==> config.mk <==
export PLATFORM = asap7
export DESIGN_NAME = weight_fetch_sequencer
export DESIGN_NICKNAME = d
export VERILOG_FILES = /design/src/rtl/nn_pkg.sv /design/src/rtl/tag_delay_line.sv /design/src/rtl/weight_fetch_sequencer.sv
export SDC_FILE = /design/constraint.sdc
export NUM_CORES = 1
export LEC_CHECK = 0
export BUFFER_PORTS_ARGS = -buffer_cell BUFx2_ASAP7_75t_R
export CORE_ASPECT_RATIO = 1.4
export CORE_MARGIN = 2
export CORE_UTILIZATION = 43
export CORNER = WC
export CTS_CLUSTER_DIAMETER = 30
export DETAILED_ROUTE_END_ITERATION = 10
export GPL_TIMING_DRIVEN = 0
export PLACE_DENSITY = 0.77
export SETUP_SLACK_MARGIN = 40.0
export SLEW_MARGIN = 20
export SYNTH_ARGS = -nofsm -noshare
export SYNTH_HDL_FRONTEND = slang
export SYNTH_SLANG_ARGS = --single-unit
==> constraint.sdc <==
# times in ps, capacitances in fF
create_clock -name clk -period 416 [get_ports clk]
set_clock_uncertainty 10 [all_clocks]
set_input_delay 20.8 -clock clk [delete_from_list [all_inputs] [get_ports clk]]
set_output_delay 20.8 -clock clk [all_outputs]
set_load 3 [all_outputs]
==> src/rtl/nn_pkg.sv <==
// ============================================================================
// nn_pkg: shared widths, sequencer state encoding and weight address helper
// Rev 1.0
// ============================================================================
`default_nettype none

package nn_pkg;

  typedef enum logic [1:0] {
    ST_IDLE   = 2'd0,
    ST_ISSUE  = 2'd1,
    ST_DRAIN  = 2'd2,
    ST_FINISH = 2'd3
  } fetch_state_e;

  localparam int ADDR_CALC_W = 64;

  // Index widths never collapse to zero bits, even for single-entry ranges.
  function automatic int idx_width(input int n);
    return (n > 1) ? $clog2(n) : 1;
  endfunction

  function automatic int layer_width(input int n_layers);
    return idx_width(n_layers);
  endfunction

  function automatic int unit_sel_width(input int n_units);
    return idx_width(n_units);
  endfunction

  function automatic int slot_width(input int wpu);
    return idx_width(wpu + 1);
  endfunction

  function automatic logic [ADDR_CALC_W-1:0] weight_addr(
    input logic [ADDR_CALC_W-1:0] base,
    input logic [ADDR_CALC_W-1:0] stride,
    input logic [ADDR_CALC_W-1:0] layer_idx,
    input logic [ADDR_CALC_W-1:0] unit_idx,
    input logic [ADDR_CALC_W-1:0] unit_words,
    input logic [ADDR_CALC_W-1:0] slot_idx
  );
    return base + layer_idx * stride + unit_idx * unit_words + slot_idx;
  endfunction

endpackage

`default_nettype wire

==> src/rtl/tag_delay_line.sv <==
// ============================================================================
// tag_delay_line: DEPTH-stage shift register of {valid, unit, slot} tags
// Rev 1.0
// ============================================================================
`default_nettype none

module tag_delay_line #(
  parameter int DEPTH  = 2,
  parameter int UNIT_W = 3,
  parameter int SLOT_W = 4
) (
  input  logic              clk,
  input  logic              reset,
  input  logic              in_valid,
  input  logic [UNIT_W-1:0] in_unit,
  input  logic [SLOT_W-1:0] in_slot,
  output logic              out_valid,
  output logic [UNIT_W-1:0] out_unit,
  output logic [SLOT_W-1:0] out_slot,
  output logic              early_valid
);

  logic [DEPTH-1:0]  valid_q, valid_d;
  logic [UNIT_W-1:0] unit_q [DEPTH];
  logic [UNIT_W-1:0] unit_d [DEPTH];
  logic [SLOT_W-1:0] slot_q [DEPTH];
  logic [SLOT_W-1:0] slot_d [DEPTH];

  // Invalid stages carry zero tags so the write-side outputs idle at 0.
  always_comb begin
    valid_d    = '0;
    valid_d[0] = in_valid;
    unit_d[0]  = in_valid ? in_unit : '0;
    slot_d[0]  = in_valid ? in_slot : '0;
    for (int i = 1; i < DEPTH; i++) begin
      valid_d[i] = valid_q[i-1];
      unit_d[i]  = unit_q[i-1];
      slot_d[i]  = slot_q[i-1];
    end
  end

  always_ff @(posedge clk or negedge reset) begin
    if (!reset) begin
      valid_q <= '0;
      for (int i = 0; i < DEPTH; i++) begin
        unit_q[i] <= '0;
        slot_q[i] <= '0;
      end
    end else begin
      valid_q <= valid_d;
      unit_q  <= unit_d;
      slot_q  <= slot_d;
    end
  end

  assign out_valid = valid_q[DEPTH-1];
  assign out_unit  = unit_q[DEPTH-1];
  assign out_slot  = slot_q[DEPTH-1];

  generate
    if (DEPTH > 1) begin : g_early
      assign early_valid = |valid_q[DEPTH-2:0];
    end else begin : g_no_early
      assign early_valid = 1'b0;
    end
  endgenerate

endmodule

`default_nettype wire

==> src/rtl/weight_fetch_sequencer.sv <==
// ============================================================================
// weight_fetch_sequencer: streams one layer's weights from RAM into the units;
// define WEIGHT_FETCH_BIAS_EN to fetch an extra bias word per unit. Rev 1.0
// ============================================================================
`default_nettype none

module weight_fetch_sequencer
  import nn_pkg::*;
#(
  parameter int ADDR_W           = 32,
  parameter int DATA_W           = 16,
  parameter int N_UNITS          = 8,
  parameter int WEIGHTS_PER_UNIT = 8,
  parameter int N_LAYERS         = 4,
  parameter int LAYER_BASE       = 0,
  parameter int LAYER_STRIDE     = 64,
  parameter int RD_LATENCY       = 2
) (
  input  logic                                          clk,
  input  logic                                          reset,
  input  logic                                          start,
  input  logic [layer_width(N_LAYERS)-1:0]              layer,
  input  logic                                          hold,
  output logic [ADDR_W-1:0]                             RAM_address,
  output logic                                          ram_rd_en,
  input  logic [DATA_W-1:0]                             ram_rd_data,
  output logic [unit_sel_width(N_UNITS)-1:0]            unit_sel,
  output logic [slot_width(WEIGHTS_PER_UNIT)-1:0]       unit_address,
  output logic [DATA_W-1:0]                             unit_data,
  output logic                                          write,
  output logic                                          sum_trigger,
  output logic                                          busy,
  output logic                                          done,
  output logic                                          err
);

  localparam int LAYER_W = layer_width(N_LAYERS);
  localparam int UNIT_W  = unit_sel_width(N_UNITS);
  localparam int SLOT_W  = slot_width(WEIGHTS_PER_UNIT);
`ifdef WEIGHT_FETCH_BIAS_EN
  localparam int UNIT_WORDS = WEIGHTS_PER_UNIT + 1;
`else
  localparam int UNIT_WORDS = WEIGHTS_PER_UNIT;
`endif
  localparam logic [UNIT_W-1:0] LAST_UNIT = UNIT_W'(N_UNITS - 1);
  localparam logic [SLOT_W-1:0] LAST_SLOT = SLOT_W'(UNIT_WORDS - 1);

  fetch_state_e       state_q, state_d;
  logic [LAYER_W-1:0] layer_q, layer_d;
  logic [UNIT_W-1:0]  unit_q, unit_d;
  logic [SLOT_W-1:0]  slot_q, slot_d;
  logic               busy_q, busy_d;
  logic               done_q, done_d;
  logic               err_q, err_d;

  logic               issue_fire;
  logic               tag_valid;
  logic [UNIT_W-1:0]  tag_unit;
  logic [SLOT_W-1:0]  tag_slot;
  logic               tag_early_valid;
  logic [ADDR_W-1:0]  addr_calc;

  assign issue_fire = (state_q == ST_ISSUE) && !hold;

  always_comb begin
    state_d = state_q;
    layer_d = layer_q;
    unit_d  = unit_q;
    slot_d  = slot_q;
    busy_d  = busy_q;
    done_d  = 1'b0;
    err_d   = 1'b0;
    case (state_q)
      ST_IDLE: begin
        if (start) begin
          if (32'(layer) < N_LAYERS) begin
            state_d = ST_ISSUE;
            layer_d = layer;
            unit_d  = '0;
            slot_d  = '0;
            busy_d  = 1'b1;
          end else begin
            err_d = 1'b1;
          end
        end
      end
      ST_ISSUE: begin
        if (issue_fire) begin
          if (unit_q == LAST_UNIT && slot_q == LAST_SLOT) begin
            state_d = ST_DRAIN;
          end else if (slot_q == LAST_SLOT) begin
            slot_d = '0;
            unit_d = unit_q + UNIT_W'(1);
          end else begin
            slot_d = slot_q + SLOT_W'(1);
          end
        end
      end
      // Only the final stage may still hold a tag: it retires this cycle.
      ST_DRAIN: begin
        if (!tag_early_valid) begin
          state_d = ST_FINISH;
          done_d  = 1'b1;
        end
      end
      ST_FINISH: begin
        state_d = ST_IDLE;
        busy_d  = 1'b0;
      end
      default: begin
        state_d = ST_IDLE;
        busy_d  = 1'b0;
      end
    endcase
  end

  always_ff @(posedge clk or negedge reset) begin
    if (!reset) begin
      state_q <= ST_IDLE;
      layer_q <= '0;
      unit_q  <= '0;
      slot_q  <= '0;
      busy_q  <= 1'b0;
      done_q  <= 1'b0;
      err_q   <= 1'b0;
    end else begin
      state_q <= state_d;
      layer_q <= layer_d;
      unit_q  <= unit_d;
      slot_q  <= slot_d;
      busy_q  <= busy_d;
      done_q  <= done_d;
      err_q   <= err_d;
    end
  end

  assign addr_calc = ADDR_W'(weight_addr(ADDR_CALC_W'(LAYER_BASE), ADDR_CALC_W'(LAYER_STRIDE),
                                         ADDR_CALC_W'(layer_q), ADDR_CALC_W'(unit_q),
                                         ADDR_CALC_W'(UNIT_WORDS), ADDR_CALC_W'(slot_q)));

  assign ram_rd_en   = issue_fire;
  assign RAM_address = issue_fire ? addr_calc : '0;

  tag_delay_line #(
    .DEPTH  (RD_LATENCY),
    .UNIT_W (UNIT_W),
    .SLOT_W (SLOT_W)
  ) u_tag_delay_line (
    .clk         (clk),
    .reset       (reset),
    .in_valid    (issue_fire),
    .in_unit     (unit_q),
    .in_slot     (slot_q),
    .out_valid   (tag_valid),
    .out_unit    (tag_unit),
    .out_slot    (tag_slot),
    .early_valid (tag_early_valid)
  );

  assign write        = tag_valid;
  assign unit_sel     = tag_unit;
  assign unit_address = tag_slot;
  assign unit_data    = tag_valid ? ram_rd_data : '0;

  assign sum_trigger = done_q;
  assign done        = done_q;
  assign busy        = busy_q;
  assign err         = err_q;

endmodule

`default_nettype wire

==> results.toml <==
[worst_setup_path]
crit_family = "simple AND/OR/NAND/NOR gates"
slowest_stage = "DFFASRHQNx1"
slowest_delay_ps = 102
worstPathCellList = "BUFx6f > OR3x1 > OR3x1 > XOR2x2 > AND2x4 > BUFx6f"
crit_arrival_ps = 425
cp_data_required_time_ps = 385
endpoint_kind = "primary output"
worst-path-buf-inv = 2
worstSetupPathType = "reg2out"
cp-start-kind = "register"
cp_max_fo = 3

[route]
wire_per_inst_um = 1.49
via_count = 1875
via_per_inst = 4.92
postRouteAntennaNets = 0
wl_um = 568
drc = 0
drtIter0Drc = 40
dr.pass1.iters = 2

[power_and_ir_drop]
fin_total_pwr_uw = 260
combPwrFrac_pct = 50.8
power_density_nw_per_um2 = 7310
power_frac_seq_pct = 33.3
ir_worst_vdd_uv = 1650
clock_power_share_pct = 15.9
p_switching_uw = 100
switching_share_pct = 38.6
intPower_uw = 159
leakagePower_nw = 447

[clock_tree]
cts_tree = "done"
worstSkewPairLatency_ps = 77
cts_buffers = 5
clkTransAtPathRegs_ps = 48
cts_max_level = 2
cts-root-buf = "BUFx2"
cts_num_sinks = 29
clk_path_buf_depth = 2

[run]
cap_viol_max_count = 0

[global_routing]
track_usage_pct = 5.37
grt_busiest_layer = "M3"
grt_start_max_net_pins = 30
use_m4_pct = 2.54
grt_pass1_vias = 1705
m2_usage_pct = 8.83
m3_usage_pct = 11.6
grt_overflow = 0
grt_pass1_wl_um = 873

[yosys]
syn_inst = 177
syn_avg_cell_area_um2 = 0.131
yosysWarnings = 1
netlist_area_um2 = 23.1
yosys_register_bits = 29
ys_seq_area_share_pct = 47.5
synth_cell_type_count = 24

[placed_design]
postPlaceCellArea_um2 = 31.4
portBuffers = 58
gp_congestion = 0.522
dpl.hpwl_um = 437

[layout]
n_antenna_cell = 0
final_common_cell = "BUFx2"
fin_area_um2 = 35.6
syn_to_final_growth_pct = 53.8
final_cell_mix = "BUFx2, DFFASRHQNx1, TIEHIx1"
finalNetCount = 340
drive_gt1_share_pct = 53.0

[timing]
drv_slew = 0
max_freq_ghz = 2.20
grt_setup_unrepaired = "true"
setup_viol = 10
tightest_slew_ps = 189
max-slew-margin-rel_pct = 41.0
hold_violations = 0
finalCritPeriodShare_pct = 110
timing.final.ws_setup_ps = -39.5
min_period_ps = 456

[min_path]
holdCritPathClass = "in2async"

[floorplanning]
start_util_pct = 45.3
core_area_um2 = 51.1
placementRows = 31
die_y_um = 12.7
dieWidth_um = 10.2
ios = 83
fp.dieArea_um2 = 129

[run_status]
status = "complete, but fails checks"
violations = "negative setup slack"
[state kept, by name, indices dropped and copies added (netlist names)]
| signal | count |
|---|---|
| busy | 1 |
| done | 1 |
| layer_q | 2 |
| slot_q | 4 |
| state_q | 2 |
| u_tag_delay_line.out_slot | 4 |
| u_tag_delay_line.out_unit | 3 |
| u_tag_delay_line.slot_d | 4 |
| u_tag_delay_line.unit_d | 3 |
| u_tag_delay_line.valid_q | 2 |
| unit_q | 3 |
[power groups by stage]
stage / clock [mW] / sequential, mW / combinational [mW]
after floorplan: 0 / 0.0858 / 0.0832
after global placement: 0 / 0.0869 / 0.107
after detailed placement: 0 / 0.0872 / 0.107
after CTS: 0.0419 / 0.0864 / 0.130
after global routing: 0.0446 / 0.0875 / 0.138
final: 0.0413 / 0.0865 / 0.132
[path summary, 6_finish.rpt]
| path | startpoint | cells past startpoint | slack, ps | to |
|---|---|---|---|---|
| min in group clk | layer[0] | 4 | 12 | layer_q[0]$_DFFE_PN0P_ |
| max reg2reg | unit_q[1]$_DFFE_PN0P_ | 6 | -27 | slot_q[2]$_DFFE_PN0P_ |
| max in group asynchronous | reset | 3 | 340 | u_tag_delay_line.out_slot[0]$_DFF_PN0_ |
| max | unit_q[1]$_DFFE_PN0P_ | 6 | -40 | RAM_address[7] |
| min | reset | 3 | 2 | state_q[1]$_DFFE_PN0P_ |
| min reg2reg | u_tag_delay_line.slot_d[1]$_DFF_PN0_ | 1 | 49 | u_tag_delay_line.out_slot[1]$_DFF_PN0_ |
[worst reg2reg max path, delay by kind of cell, from the launching register on]
kind                   cells  stage delay, ps
flip-flops                 1             102
buffers and inverters      2              77
AND/OR/NAND/NOR            2             133
AO/OA/AOI/OAI              2              89
[cell usage after synthesis]
| cell | count | area, um^2 |
|---|---|---|
| OA211x2 | 2 | 0.233 |
| OA21x2 | 7 | 0.714 |
| INVx3 | 1 | 0.0729 |
| TIELOx1 | 1 | 0.0437 |
| INVx1 | 25 | 1.09 |
| NAND2x1 | 7 | 0.612 |
| OR2x2 | 1 | 0.0875 |
| AND3x1 | 4 | 0.350 |
| AO22x1 | 2 | 0.262 |
| XOR2x2 | 2 | 0.321 |
| AND4x1 | 4 | 0.408 |
| NOR3x1 | 1 | 0.160 |
| TIEHIx1 | 1 | 0.0437 |
| AND2x2 | 23 | 2.01 |
| NOR2x1 | 9 | 0.787 |
| OR3x1 | 10 | 0.875 |
| DFFASRHQNx1 | 29 | 11.0 |
| BUFx3 | 1 | 0.0875 |
| OAI21x1 | 4 | 0.467 |
| AO21x1 | 3 | 0.262 |
| OR5x1 | 1 | 0.117 |
| BUFx2 | 34 | 2.48 |
| AOI21x1 | 3 | 0.350 |
| BUFx6f | 2 | 0.292 |
[metal layers]
metal | wire length [um] | vias up
M1 | - | 745
M2 | 163 | 924
M3 | 287 | 139
M4 | 56 | 67
M5 | 60 | 0
M6 | 0 | 0
M7 | 0 | -
[metrics by stage]
stage	setup slack (ps)	setup TNS [ps]	instances	utilization (%)	hold slack [ps]
detailed placement	0.867	0	348	61.5	51.5
floorplan	15.8	0	228	-	-17.4
CTS	-40.7	-192	378	69.0	6.29
finish	-39.5	-199	381	69.7	2.39
global route	-57.2	-368	381	69.7	5.09
global placement	1.88	0	348	61.5	51.1
[cell type report]
type	count	area (um^2)
plain buffers	37	2.99
clock buffers	6	0.539
clock inverters	2	0.160
fillers	284	15.5
inverters	26	1.24
multi-input cells	83	8.31
flip-flops and latches	29	11.0
well taps	62	1.81
tie cells	53	2.32
repair buffers	83	7.22
[kinds of logic after synthesis]
family / share of synthesized area, %
flip-flops: 47.5
AND/OR/NAND/NOR: 23.4
AO/OA/AOI/OAI: 9.90
buffers and inverters: 17.4
XOR/XNOR: 1.39
other: 0.378
[repair_timing]
| action | 4_1_cts | 5_1_grt |
|---|---|---|
| hold buffers | 9 | 0 |
| endpoints found under the hold margin | 33 | 0 |
| pin swaps | 6 | 2 |
| setup endpoints to repair | 22 | 22 |
| setup buffers | 13 | 3 |
| resized for setup | 37 | 5 |
No activity file was read; power rests on OpenSTA's default activity.
